--- src/rtl/adc_serial_responder.sv ---
`default_nettype none
// ============================================================================
//  Module      : adc_serial_responder
//  Description : Far-end responder for the 8-channel 12-bit serial ADC link.
//                Oversamples SCLK/CS/DIN on adc_clk and returns one 16-bit
//                frame per CS assertion. Optional build macro ADC_TESTPAT_EN
//                replaces sample_in with internal per-channel ramps.
//  Revision    : 1.0 - initial release
// ============================================================================
module adc_serial_responder #(
    parameter int DATA_W      = 12,
    parameter int LEAD_W      = 3,
    parameter int FRAME_W     = 16,
    parameter int CH_W        = 3,
    parameter int ADDR_POS    = 13,
    parameter int SYNC_STAGES = 2
) (
    input  logic              adc_clk,
    input  logic              rst_l,
    input  logic              sclk,
    input  logic              cs_n,
    input  logic              din,
    output logic              dout,
    output logic              dout_oe,
    output logic [CH_W-1:0]   ch_sel,
    input  logic [DATA_W-1:0] sample_in,
    output logic              frame_done,
    output logic              frame_err
);

    localparam int CNT_W = $clog2(FRAME_W + 1);
    localparam logic [CNT_W-1:0] c_frame_cnt = CNT_W'(FRAME_W);
    localparam logic [CNT_W-1:0] c_last_bit  = CNT_W'(FRAME_W - 1);

    typedef enum logic [1:0] {
        ST_IDLE  = 2'd0,
        ST_SHIFT = 2'd1,
        ST_DONE  = 2'd2
    } state_t;

    // ------------------------------------------------------------------
    // Input synchronizers and edge detection
    // ------------------------------------------------------------------
    logic [SYNC_STAGES-1:0] sclk_sync_q;
    logic [SYNC_STAGES-1:0] cs_sync_q;
    logic [SYNC_STAGES-1:0] din_sync_q;
    logic                   sclk_prev_q;
    logic                   cs_prev_q;

    // CS chain resets high so a released reset never looks like a CS fall.
    always_ff @(posedge adc_clk or negedge rst_l) begin
        if (!rst_l) begin
            sclk_sync_q <= '0;
            cs_sync_q   <= '1;
            din_sync_q  <= '0;
            sclk_prev_q <= 1'b0;
            cs_prev_q   <= 1'b1;
        end else begin
            sclk_sync_q <= {sclk_sync_q[SYNC_STAGES-2:0], sclk};
            cs_sync_q   <= {cs_sync_q[SYNC_STAGES-2:0], cs_n};
            din_sync_q  <= {din_sync_q[SYNC_STAGES-2:0], din};
            sclk_prev_q <= sclk_sync_q[SYNC_STAGES-1];
            cs_prev_q   <= cs_sync_q[SYNC_STAGES-1];
        end
    end

    logic w_sclk_s;
    logic w_cs_s;
    logic w_din_s;
    logic w_sclk_rise;
    logic w_sclk_fall;
    logic w_cs_fall;

    assign w_sclk_s    = sclk_sync_q[SYNC_STAGES-1];
    assign w_cs_s      = cs_sync_q[SYNC_STAGES-1];
    assign w_din_s     = din_sync_q[SYNC_STAGES-1];
    assign w_sclk_rise = w_sclk_s & ~sclk_prev_q;
    assign w_sclk_fall = ~w_sclk_s & sclk_prev_q;
    assign w_cs_fall   = cs_prev_q & ~w_cs_s;

    // ------------------------------------------------------------------
    // Frame state
    // ------------------------------------------------------------------
    state_t              state_q,   state_d;
    logic [CNT_W-1:0]    bit_cnt_q, bit_cnt_d;
    logic [FRAME_W-1:0]  shift_q,   shift_d;
    logic [FRAME_W-1:0]  ctrl_q,    ctrl_d;
    logic                dout_q,    dout_d;
    logic                oe_q,      oe_d;
    logic [CH_W-1:0]     ch_sel_q,  ch_sel_d;
    logic                done_q,    done_d;
    logic                err_q,     err_d;

    logic [DATA_W-1:0]   w_load_val;
    logic [FRAME_W-1:0]  w_load_frame;

`ifdef ADC_TESTPAT_EN
    // ------------------------------------------------------------------
    // Test pattern: per-channel 9-bit ramps tagged with the channel number
    // ------------------------------------------------------------------
    localparam int RAMP_W = DATA_W - CH_W;
    localparam int NUM_CH = 1 << CH_W;

    logic [RAMP_W-1:0] ramp_q [NUM_CH];
    logic [CH_W-1:0]   load_ch_q;

    // The ramp that advances is the one whose value went out in this frame.
    always_ff @(posedge adc_clk or negedge rst_l) begin
        if (!rst_l) begin
            for (int i = 0; i < NUM_CH; i++) begin
                ramp_q[i] <= '0;
            end
            load_ch_q <= '0;
        end else begin
            if (state_q == ST_IDLE && w_cs_fall) begin
                load_ch_q <= ch_sel_q;
            end
            if (done_q) begin
                ramp_q[load_ch_q] <= ramp_q[load_ch_q] + RAMP_W'(1);
            end
        end
    end

    assign w_load_val = {ch_sel_q, ramp_q[ch_sel_q]};
`else
    assign w_load_val = sample_in;
`endif

    assign w_load_frame = {{LEAD_W{1'b0}}, w_load_val, 1'b0};

    always_ff @(posedge adc_clk or negedge rst_l) begin
        if (!rst_l) begin
            state_q   <= ST_IDLE;
            bit_cnt_q <= '0;
            shift_q   <= '0;
            ctrl_q    <= '0;
            dout_q    <= 1'b0;
            oe_q      <= 1'b0;
            ch_sel_q  <= '0;
            done_q    <= 1'b0;
            err_q     <= 1'b0;
        end else begin
            state_q   <= state_d;
            bit_cnt_q <= bit_cnt_d;
            shift_q   <= shift_d;
            ctrl_q    <= ctrl_d;
            dout_q    <= dout_d;
            oe_q      <= oe_d;
            ch_sel_q  <= ch_sel_d;
            done_q    <= done_d;
            err_q     <= err_d;
        end
    end

    always_comb begin
        state_d   = state_q;
        bit_cnt_d = bit_cnt_q;
        shift_d   = shift_q;
        ctrl_d    = ctrl_q;
        dout_d    = dout_q;
        oe_d      = oe_q;
        ch_sel_d  = ch_sel_q;
        done_d    = 1'b0;
        err_d     = 1'b0;

        case (state_q)
            ST_IDLE: begin
                oe_d   = 1'b0;
                dout_d = 1'b0;
                // A simultaneous SCLK edge is deliberately not examined here.
                if (w_cs_fall) begin
                    shift_d   = w_load_frame;
                    ctrl_d    = '0;
                    bit_cnt_d = '0;
                    oe_d      = 1'b1;
                    dout_d    = w_load_frame[FRAME_W-1];
                    state_d   = ST_SHIFT;
                end
            end

            ST_SHIFT: begin
                if (w_cs_s) begin
                    oe_d    = 1'b0;
                    dout_d  = 1'b0;
                    err_d   = 1'b1;
                    state_d = ST_IDLE;
                end else if (w_sclk_rise) begin
                    ctrl_d = {ctrl_q[FRAME_W-2:0], w_din_s};
                    if (bit_cnt_q != c_frame_cnt) begin
                        bit_cnt_d = bit_cnt_q + CNT_W'(1);
                    end
                    if (bit_cnt_q == c_last_bit) begin
                        ch_sel_d = ctrl_d[ADDR_POS -: CH_W];
                        done_d   = 1'b1;
                        oe_d     = 1'b0;
                        dout_d   = 1'b0;
                        state_d  = ST_DONE;
                    end
                end else if (w_sclk_fall) begin
                    shift_d = {shift_q[FRAME_W-2:0], 1'b0};
                    // The fall that would present bit 0 releases the line instead.
                    if (bit_cnt_q == c_last_bit) begin
                        oe_d   = 1'b0;
                        dout_d = 1'b0;
                    end else begin
                        dout_d = shift_q[FRAME_W-2];
                    end
                end
            end

            ST_DONE: begin
                oe_d   = 1'b0;
                dout_d = 1'b0;
                if (w_cs_s) begin
                    state_d = ST_IDLE;
                end
            end

            default: begin
                state_d = ST_IDLE;
            end
        endcase
    end

    assign dout       = dout_q;
    assign dout_oe    = oe_q;
    assign ch_sel     = ch_sel_q;
    assign frame_done = done_q;
    assign frame_err  = err_q;

endmodule
`default_nettype wire

--- config.mk ---
export PLATFORM = ihp-sg13g2
export DESIGN_NAME = adc_serial_responder
export DESIGN_NICKNAME = d
export VERILOG_FILES = /design/src/rtl/adc_serial_responder.sv
export SDC_FILE = /design/constraint.sdc
export NUM_CORES = 1
export LEC_CHECK = 0
export ABC_AREA = 1
export BUFFER_PORTS_ARGS = -buffer_cell sg13g2_buf_2
export CAP_MARGIN = 20
export CORE_MARGIN = 20
export CORE_UTILIZATION = 27
export CTS_CLUSTER_SIZE = 6
export DETAILED_ROUTE_END_ITERATION = 12
export HOLD_SLACK_MARGIN = 0.15
export SLEW_MARGIN = 20
export SYNTH_ARGS = -nofsm -noshare
export SYNTH_HDL_FRONTEND = slang
export SYNTH_SLANG_ARGS = --single-unit
--- constraint.sdc ---
create_clock -name adc_clk -period 1.2 [get_ports adc_clk]
set_input_delay 0.24 -clock adc_clk [delete_from_list [all_inputs] [get_ports adc_clk]]
set_output_delay 0.24 -clock adc_clk [all_outputs]
set_load 0.02 [all_outputs]
---- Word level (Yosys, flattened, before mapping) ----
Cells that the tools add are included.
Widths: inputs -> output; s select.
operators by class
  add/sub/neg operators ................... 1
  equality and inequality tests ........... 15
  mux-type cells .......................... 38
  bitwise gates (word level) .............. 6
  reductions and logical operators ........ 12
operators with widths
  cell                 number
  $mux 15              4
  $mux 13              3
  $pmux 15 s2          1
  $pmux 13 s2          1
  $mux 5               4
  $mux 1               16
  $ne 2x2->1 const B   7
  $reduce_and 4->1     3
  $mux 2               5
  $pmux 5 s2           1
  $reduce_and 5->1     2
  $ne 4x4->1 const B   2
  $ne 3x3->1 const B   2
  $pmux 2 s3           1
  $add 5x1->5 const B  1
  $eq 5x4->1 const B   1
  $ne 5x5->1 const B   1
  $reduce_bool 2->1    2
  $and 1x1->1          3
  $not 1->1            3
  $pmux 1 s3           1
  $reduce_and 3->1     1
  $reduce_bool 3->1    1
  $eq 2x1->1 const B   1
  other kinds (5)      5
word-level totals
  register bits ........................... 50
  bits of input ports ..................... 17
  output and inout bits ................... 7

---- Logic depth before layout (Yosys ltp) ----
Gate-level depths: netlist (run 1).
  depth after elaboration ................. 6
  mapped depth ............................ 9

---- Worst setup path after synthesis (run 1) ----
OpenSTA, ideal clock, no wires.
  path type ............................... flip-flop to flip-flop
  from .................................... register state_q[0]
  to ...................................... register bit_cnt_q[0]
  arrival time ............................ 0.821 ns
  data required time ...................... 1.081 ns
  setup slack ............................. 0.260 ns
  cell stages (with the launch flop) ...... 10
  path buffers ............................ 0
  period minus slack after synthesis ...... 0.940 ns
  cells stage by stage .................... dfrbpq_1 > inv_2 > nor2_2 > nand2_1 > nand2_1 > nand2_2 > nor2b_2 > inv_2 > nand2_1 > nand2_1
between the ends
  cells in the longest elaborated chain, start to end .. 3
RTL lines
  item                                                              line  source
  start: declaration                                                84    state_t state_q, state_d;
  start signal: assignment                                          143   state_q <= state_d;
  $eq 2x1->1 or $logic_not 2->1 (tied branches)                     166   case (state_q)
  $ne 2x2->1 (no source line) or $reduce_bool 2->1 (tied branches)  n/a
  $reduce_and 5->1 (no source line)                                 n/a
  end signal: assignment                                            144   bit_cnt_q <= bit_cnt_d;
  end: declaration                                                  85    logic [CNT_W-1:0] bit_cnt_q, bit_cnt_d;
Parallel ways exist; a longest one is shown, timed or not.
A chain may end at the register's enable or synchronous reset.

---- Worst setup path after layout (run 1) ----
  from .................................... register state_q[1]
  to ...................................... register bit_cnt_q[3]
The elaborated chain is that of the path after synthesis.

==> run_results.csv, run 1 <==
group,metric,value,unit
die,start_util,28.0,%
finish,fillerInstances,942,
timing,finalSetupTns,0,ns
die,die-area,26000,um^2
drt,via_per_inst,5.58,
power,p_leak,617,nW
place,placed_area,4340,um^2
global_route,grt_usage,3.52,%
timing,worst_slack,0.119,ns
die,num_rows,31,
global_route,grt_pass1_vias,1809,
synth,syn-cell-area,3970,um^2
clock_network,htreeDepth,3,
setup_path,path_depth,8,
power,combPwrFrac,19.8,%
power,sw_frac_of_total,23.8,%
timing,grt_setup_unrepaired,"no",
power,p_total,4.22,mW
finish,final_area,4570,um^2
setup_path,crit_end,"bit_cnt_q[3]",
die,tap_cells,0,
clock_network,cts_made_buffers,9,
timing,drv_fanout,0,
setup_path,r2r_setup_slack,0.12,ns
finish,nNetsFinal,318,
clock_network,cts_setup_buffers,0,
finish,syn_to_final_growth,14.9,%
power,p_seq_share,64.6,%
die,dieWidth,161,um
power,intPower,3.22,mW
global_route,globalRoutemetal4Util,0,%
timing,whs,0.183,ns
clock_network,cts_tree,"done",
job,cap_violations,0,
drt,drc,0,
setup_path,reg2reg_to,"bit_cnt_q[3]",
clock_network,clk_pin_slew,0.05,ns
synth,avgSynthCellArea,16.2,um^2
timing,worst_pin_slew,0.223,ns
place,io_buffers,23,
clock_network,clkLatencyLatePin,0.24,ns
setup_path,r2r-start,"state_q[1]",
setup_path,setup.worst_path.start,"state_q[1]",
die,chipHeight,161,um
timing,fin_crit_sh,90.1,%
timing,slew_viol_final,0,
synth,yosys_register_bits,49,
min_path,hold_class,"input port to register",
finish,layout.cells.most_common,"nand2_1",
synth,syn-num-nets,263,
drt,drtIter0Drc,76,
global_route,grt_max_degree,9,
power,peakVddDrop,7.56,mV
power,clockPowerShare,15.6,%
timing,finalHoldViolations,0,
setup_path,slowest_delay,0.24,ns
drt,wl,6260,um
setup_path,cp-start-kind,"register",
setup_path,critical_path_class,"register to register",
power,cellPowerDensity,925,nW/um^2
die,pin_count,24,
finish,diodes,0,
global_route,gr-max-usage-layer,"Metal2",
synth,synth_cell_type_count,19,
global_route,antenna_found_initial,0,
synth,ys_seq_area_share,60.4,%
drt,first_pass_iters,4,
setup_path,reg2reg_depth,8,
setup_path,path_common_cell,"nand2_1",
timing,finalCriticalPeriod,1.08,ns
drt,ant_nets,0,
die,core-area,14200,um^2
synth,synth_cells,246,
place,dp_slack,0.0831,ns
clock_network,root_buffer,"buf_4",
run_status,status,"completed",
synth,ys_warn_count,1,
setup_path,worstPathMaxFanout,7,
power,switchingPower,1.01,mW
global_route,grt_pass1_wl,10500,um
setup_path,path_cells,"nor2_2 > nand2_1 > nand2_1 > nand2_2 > nor2b_2 > inv_2 > nand2_1 > nand2_1",
setup_path,slowest_stage,"dfrbpq_1",
setup_path,critPathRequiredTime,1.32,ns
drt,vias,1707,
timing,finClkSkew,0.00462,ns
global_route,grt_overflow,0,
global_route,grtUsagemetal3,5.99,%
finish,layout-drive-gt1-share,16.7,%
timing,setup_violations,0,
setup_path,cpLargestDelayFamily,"simple AND/OR/NAND/NOR gates",
global_route,grt_util_metal2,8.36,%
clock_network,cts_buffer_depth,2,
setup_path,cp_num_buf_inv,1,
timing,maxSlewHeadroom,91.1,%
place,hpwl,4730,um
setup_path,crit_arrival,1.20,ns
place,gp_congestion,0.488,
timing,timing.fmax,0.925,GHz
finish,final_cell_mix,"nand2_1, dfrbpq_1, o21ai_1, buf_2, inv_1",
setup_path,endpoint_kind,"register",
clock_network,cts.sink_count,49,
drt,wl_per_cell,20.4,um
==> worst reg2reg max path: stages, from the launching register on <==
cell	delay (ns)
dfrbpq_1	0.24
nor2_2	0.11
nand2_1	0.13
nand2_1	0.08
nand2_2	0.11
nor2b_2	0.14
inv_2	0.08
nand2_1	0.04
nand2_1	0.05
==> power by group through the flow <==
stage | sequential [mW] | combinational [mW] | clock, mW
2_1_floorplan | 2.74 | 0.551 | 0
3_3_place_gp | 2.75 | 0.802 | 0
3_5_place_dp | 2.75 | 0.827 | 0
4_1_cts | 2.72 | 0.842 | 0.675
5_1_grt | 2.75 | 0.961 | 0.738
6_report | 2.73 | 0.836 | 0.660
==> through the flow <==
step	std cells	utilization, %
after floorplan	246	-
after global placement	287	30.6
after detailed placement	287	30.6
after CTS	306	32.2
after global routing	306	32.2
final	306	32.2
==> final cells by class <==
class	instances	area [um^2]	share of cell area (%)
multi-input cells	167	1380	30.2
clock inverters	7	38.1	0.834
flip-flops and latches	49	2400	52.6
inverters	21	118	2.58
clock buffers	9	131	2.86
repair buffers	53	495	10.8
==> worst min-delay path by stage <==
stage / from / end / slack (ns) / depth (start not counted)
3_3_place_gp: din_sync_q[0] / din_sync_q[1] / 0.19 / 0
6_report: sample_in[0] / shift_q[1] / 0.18 / 3
5_1_grt: sample_in[0] / shift_q[1] / 0.18 / 3
2_1_floorplan: cs_sync_q[0] / cs_sync_q[1] / 0.18 / 0
4_1_cts: sample_in[0] / shift_q[1] / 0.18 / 3
3_5_place_dp: cs_sync_q[0] / cs_sync_q[1] / 0.19 / 0
==> registers in the layout, summed over array words and instances (netlist names) <==
name and count:
sclk_sync_q 2, state_q 2, shift_q 14, dout_oe 1, frame_done 1, sclk_prev_q 1, ch_sel 3, dout 1
bit_cnt_q 5, din_sync_q 2, frame_err 1, cs_prev_q 1, cs_sync_q 2, ctrl_q 13
==> what timing repair did <==
| item | in CTS | in global routing |
|---|---|---|
| endpoints found under the setup margin | 0 | 23 |
| gates resized for setup | 0 | 5 |
| endpoints found under the hold margin | 3 | 0 |
| hold buffers | 3 | 0 |
==> Yosys cell counts (all sizes together) <==
master | count | area, um^2
nor3 | 4 | 36.3
nand3 | 8 | 72.6
inv | 21 | 118
buf | 9 | 74.4
dfrbpq | 49 | 2400
nand2 | 72 | 533
nor2 | 22 | 171
o21ai | 32 | 290
nand2b | 10 | 90.7
a21oi | 15 | 142
nand4 | 1 | 10.9
nand3b | 1 | 12.7
nor2b | 2 | 21.8
==> metal layers <==
layer   vias to the layer above  wire length (um)
Metal4                        0                95
Metal1                      938                 -
Metal3                       20              2920
Metal5                        -                 0
Metal2                      749              3240
==> kinds of logic (layout without fill, tap and decap cells) <==
family / after synthesis / after routing / share of synthesized area [%]
flip-flops: 49 / 49 / 60.4
AO/OA/AOI/OAI: 47 / 47 / 10.9
AND/OR/NAND/NOR: 120 / 120 / 23.9
buffers and inverters: 30 / 90 / 4.84
Note: power is estimated with default switching activity, not from simulation.
==> inputs of run 2 (changes only) <==
- MAX_ROUTING_LAYER: not set -> Metal4
- RECOVER_POWER: not set -> 50
==> run 2 against run 1 <==
  * Worst hold slack lost 0.00061 ns
  * Global-route usage rose by 1.4 points
  * Worst setup slack improved by 0.0068 ns
  * Total power shrank 0.16%
  * Via count decreased by 0.64%
  * Clock skew is essentially flat
  * Combinational power hardly changed
  * Critical path depth stayed put
  * Register-to-register slack about the same
  * Critical path type unchanged
==> run_results.csv, run 2 (synthesis gave the netlist of run 1 again) <==
group,metric,value,unit
run_status,status,"completed",
drt,wl,6250,um
global_route,grt_usage,4.87,%
power,intPower,3.21,mW
global_route,grt_max_degree,9,
timing,finalSetupTns,0,ns
place,gp_congestion,0.601,
power,sw_frac_of_total,23.8,%
job,cap_violations,0,
power,switchingPower,1.00,mW
finish,largest_reg_flops,14,
finish,diodes,0,
finish,multi_input_area,1380,um^2
global_route,antenna_found_initial,0,
finish,top_regs,"shift_q x14, ctrl_q x13, bit_cnt_q x5",
global_route,grt_pass1_vias,1836,
finish,fin_cells,306,
setup_path,critical_path_class,"register to register",
drt,vias,1696,
timing,finalCriticalPeriod,1.07,ns
clock_network,htreeDepth,3,
power,clockPowerShare,15.6,%
finish,fin_util,32.1,%
finish,top_register,"shift_q",
finish,ff_latch_area,2400,um^2
timing,finalHoldViolations,0,
clock_network,cts_buffer_depth,2,
finish,final_cell_mix,"nand2_1, dfrbpq_1, o21ai_1, inv_1, buf_2",
place,hpwl,4730,um
place,placed_area,4340,um^2
timing,setup_violations,0,
finish,layout.cells.most_common,"nand2_1",
place,place_inst,287,
timing,fin_crit_sh,89.5,%
setup_path,crit_arrival,1.19,ns
timing,maxSlewHeadroom,90.6,%
power,peakVddDrop,7.56,mV
power,p_leak,618,nW
die,core-area,14200,um^2
finish,syn_to_final_growth,14.4,%
die,chipHeight,161,um
finish,layout-drive-gt1-share,15.7,%
die,num_rows,31,
power,combPwrFrac,19.7,%
finish,final_area,4550,um^2
timing,slew_viol_final,0,
power,p_seq_share,64.6,%
finish,fillerInstances,944,
drt,wl_per_cell,20.4,um
clock_network,cts.sink_count,49,
timing,finClkSkew,0.00433,ns
die,die-area,26000,um^2
drt,first_pass_iters,4,
clock_network,cts_made_buffers,9,
setup_path,worstPathMaxFanout,7,
finish,nNetsFinal,318,
min_path,hold_class,"input port to register",
clock_network,root_buffer,"buf_4",
clock_network,clk_pin_slew,0.05,ns
drt,via_per_inst,5.54,
timing,worst_pin_slew,0.236,ns
drt,drtIter0Drc,61,
clock_network,cts_setup_buffers,0,
timing,grt_setup_unrepaired,"no",
setup_path,critPathRequiredTime,1.32,ns
power,cellPowerDensity,928,nW/um^2
power,p_total,4.22,mW
global_route,grt_overflow,0,
drt,drc,0,
die,dieWidth,161,um
die,start_util,28.0,%
clock_network,clkLatencyLatePin,0.23,ns
timing,drv_fanout,0,
timing,timing.fmax,0.931,GHz
setup_path,endpoint_kind,"register",
drt,ant_nets,0,
place,io_buffers,23,
die,tap_cells,0,
die,pin_count,24,
global_route,grt_pass1_wl,10500,um
setup_path,cp-start-kind,"register",
clock_network,cts_tree,"done",
run 2: changes by cell type in the layout (fill, tap and decap cells not counted):
cell,previous run,this run
buf_1,20,23
buf_2,28,26
buf_8,2,1
run 2: critical path, stage by stage, from the launching register on:
cell,delay [ns]
dfrbpq_1,0.24
nor2_2,0.10
nand2_1,0.12
nand2_1,0.07
nand2_2,0.12
nor2b_2,0.14
inv_2,0.07
nand2_1,0.04
nand2_1,0.05
run 2: area by class of cell:
type                    instances  area share [%]
flip-flops and latches         49            52.9
multi-input cells             167            30.4
repair buffers                 53            10.5
clock buffers                   9            2.87
inverters                      21            2.59
clock inverters                 7           0.838
run 2: power by group through the flow:
stage / registers (mW) / logic (mW) / clock network, mW
final: 2.73 / 0.833 / 0.658
after global routing: 2.75 / 0.956 / 0.737
after CTS: 2.72 / 0.842 / 0.675
after detailed placement: 2.75 / 0.827 / 0
after global placement: 2.75 / 0.802 / 0
after floorplan: 2.74 / 0.551 / 0
run 2: worst paths after layout:
check,end,from,cells after the start,slack [ns]
worst max-delay path,bit_cnt_q[3],state_q[1],8,0.13
worst min-delay path,shift_q[1],sample_in[0],3,0.18
worst max register to register,bit_cnt_q[3],state_q[1],8,0.13
worst min register to register,din_sync_q[1],din_sync_q[0],0,0.20
max in group asynchronous,ctrl_q[4],rst_l,3,0.43
min in group asynchronous,din_sync_q[0],rst_l,1,0.25
run 2: layer usage:
metal	part of all wire [%]	routed length (um)	up-vias	GRT usage (%)
Metal1	-	-	940	-
Metal2	52	3220	738	8.29
Metal3	47	2940	18	5.99
Metal4	1.2	78	0	0
Metal5	0	0	-	-
run 2: what timing repair did:
| action | 4_1_cts | 5_1_grt |
|---|---|---|
| hold buffers | 3 | 0 |
| resized for setup | 0 | 5 |
| setup endpoints to repair | 0 | 20 |
| hold endpoints to repair | 3 | 0 |
run 2: per-stage QoR:
step / hold WS [ns] / setup WS (ns)
after global placement: 0.186 / 0.0957
after detailed placement: 0.189 / 0.0831
after floorplan: 0.184 / 0.260
after CTS: 0.180 / 0.0625
after global routing: 0.181 / 0.0220
final: 0.183 / 0.126
==> inputs of run 3 (changes only) <==
--- a/config.mk
+++ b/config.mk
@@ -7,9 +7,8 @@
 export LEC_CHECK = 0
 export ABC_AREA = 1
-export BUFFER_PORTS_ARGS = -buffer_cell sg13g2_buf_2
+export BUFFER_PORTS_ARGS = -buffer_cell sg13g2_buf_4
 export CAP_MARGIN = 20
 export CORE_MARGIN = 20
 export CORE_UTILIZATION = 27
-export CTS_CLUSTER_SIZE = 6
 export DETAILED_ROUTE_END_ITERATION = 12
 export HOLD_SLACK_MARGIN = 0.15
==> constraint.sdc (replaced) <==
create_clock -name adc_clk -period 1.2 [get_ports adc_clk]
set_input_delay 0.24 -clock adc_clk [delete_from_list [all_inputs] [get_ports adc_clk]]
set_output_delay 0.24 -clock adc_clk [all_outputs]
set_load 0.1 [all_outputs]
==> run 3 against run 2 <==
  * Critical path depth fell by 1
  * Combinational power rose by 7.7%
  * Maximum frequency fell by 3.2%
  * Worst hold slack got worse by 0.010 ns
  * Largest cell class unchanged
  * Highest routed layer unchanged
==> run_results.csv, run 3 (synthesis gave the netlist of run 1 again) <==
group,metric,value,unit
run_status,status,"completed",
die,pin_count,24,
drt,wl_per_cell,19.7,um
clock_network,cts_made_buffers,9,
die,die-area,26000,um^2
timing,whs,0.172,ns
die,tap_cells,0,
clock_network,clk_pin_slew,0.06,ns
setup_path,crit_arrival,1.20,ns
drt,drtIter0Drc,47,
timing,finClkSkew,0.0105,ns
finish,top_regs,"shift_q x14, ctrl_q x13, bit_cnt_q x5",
timing,worst_pin_slew,0.236,ns
timing,setup_violations,0,
setup_path,reg2reg_depth,7,
timing,slew_viol_final,0,
timing,timing.fmax,0.902,GHz
job,cap_violations,0,
setup_path,endpoint_kind,"register",
global_route,antenna_found_initial,0,
finish,top_register,"shift_q",
global_route,grt_pass1_vias,1841,
place,gp_congestion,0.605,
setup_path,r2r-start,"cs_sync_q[1]",
clock_network,cts.sink_count,49,
clock_network,htreeDepth,3,
timing,drv_fanout,0,
timing,worst_slack,0.0909,ns
place,io_buffers,23,
timing,finalCriticalPeriod,1.11,ns
drt,via_per_inst,5.53,
timing,maxSlewHeadroom,90.6,%
setup_path,r2r_setup_slack,0.09,ns
finish,largest_reg_flops,14,
finish,nNetsFinal,320,
global_route,grt_max_degree,9,
drt,vias,1704,
timing,finalHoldViolations,0,
min_path,min_from,"sample_in[0]",
drt,drc,0,
power,p_leak,613,nW
die,core-area,14200,um^2
place,hpwl,4530,um
die,chipHeight,161,um
clock_network,root_buffer,"buf_4",
die,num_rows,31,
power,peakVddDrop,9.11,mV
die,start_util,28.0,%
clock_network,cts_buffer_depth,2,
min_path,worstHoldPathCells,3,
timing,grt_setup_unrepaired,"yes",
finish,layout-drive-gt1-share,13.6,%
finish,final_cell_mix,"nand2_1, dfrbpq_1, o21ai_1, buf_4, buf_1",
setup_path,critical_path_class,"register to register",
setup_path,critPathRequiredTime,1.29,ns
finish,final_area,4660,um^2
die,dieWidth,161,um
setup_path,worstPathMaxFanout,7,
drt,wl,6060,um
min_path,hold_end,"shift_q[1]",
place,dp_slack,0.103,ns
min_path,hold_class,"input port to register",
clock_network,cts_tree,"done",
setup_path,cp-start-kind,"register",
place,placed_area,4450,um^2
drt,ant_nets,0,
finish,diodes,0,
global_route,grt_usage,4.68,%
global_route,grt_pass1_wl,10000,um
clock_network,cts_setup_buffers,0,
finish,layout.cells.most_common,"nand2_1",
power,cellPowerDensity,918,nW/um^2
setup_path,reg2reg_to,"ctrl_q[0]",
drt,first_pass_iters,4,
clock_network,clkLatencyLatePin,0.23,ns
global_route,grt_overflow,0,
finish,syn_to_final_growth,17.3,%
timing,fin_crit_sh,92.4,%
run 3: power breakdown:
| part | total (mW) | switching, mW | internal (mW) |
|---|---|---|---|
| Clock | 0.668 | 0.373 | 0.294 |
| Combinational | 0.897 | 0.583 | 0.313 |
| Sequential | 2.71 | 0.109 | 2.61 |
run 3: routing by layer:
| metal | wire length (um) | global-route usage, % | up-vias | share of wire (%) |
|---|---|---|---|---|
| Metal5 | 0 | - | - | 0 |
| Metal4 | 102 | 0 | 0 | 1.7 |
| Metal2 | 2990 | 7.33 | 742 | 49 |
| Metal3 | 2970 | 6.24 | 20 | 49 |
| Metal1 | - | - | 942 | - |
run 3: area by class of cell:
| type | instances | area [um^2] |
|---|---|---|
| fill | 935 | 9510 |
| timing repair buffer | 55 | 591 |
| clock buffer | 9 | 131 |
| sequential | 49 | 2400 |
| clock inverter | 7 | 38.1 |
| inverter | 21 | 118 |
| multi-input combinational | 167 | 1380 |
run 3: worst max path at each step:
stage	slack (ns)	to	startpoint
global placement	0.1	bit_cnt_q[0]	cs_sync_q[1]
finish	0.09	ctrl_q[0]	cs_sync_q[1]
detailed placement	0.10	ctrl_q[0]	state_q[1]
floorplan	0.26	bit_cnt_q[0]	state_q[0]
CTS	0.08	ctrl_q[0]	state_q[1]
global route	-0.01	ctrl_q[10]	cs_sync_q[1]
run 3: repair_timing:
| action | in CTS | in global routing |
|---|---|---|
| gates resized for setup | 0 | 3 |
| hold buffers | 3 | 0 |
| setup endpoints to repair | 0 | 9 |
| endpoints found under the hold margin | 3 | 0 |
run 3: per-stage QoR:
step | utilization [%] | power, mW | cells | TNS (ns)
final | 32.9 | 4.28 | 308 | 0
after global routing | 32.9 | 4.49 | 308 | -0.0229
after CTS | 33.0 | 4.30 | 308 | 0
after detailed placement | 31.4 | 3.64 | 289 | 0
after global placement | 31.4 | 3.62 | 289 | 0
after floorplan | - | 3.34 | 246 | 0
run 3: critical path: stages (launching register included):
cell and delay, ns:
dfrbpq_1 0.25, inv_1 0.09, nor2_2 0.08, nand2_2 0.10, nand2_1 0.06, nand2_2 0.10, buf_1 0.15, o21ai_1 0.14
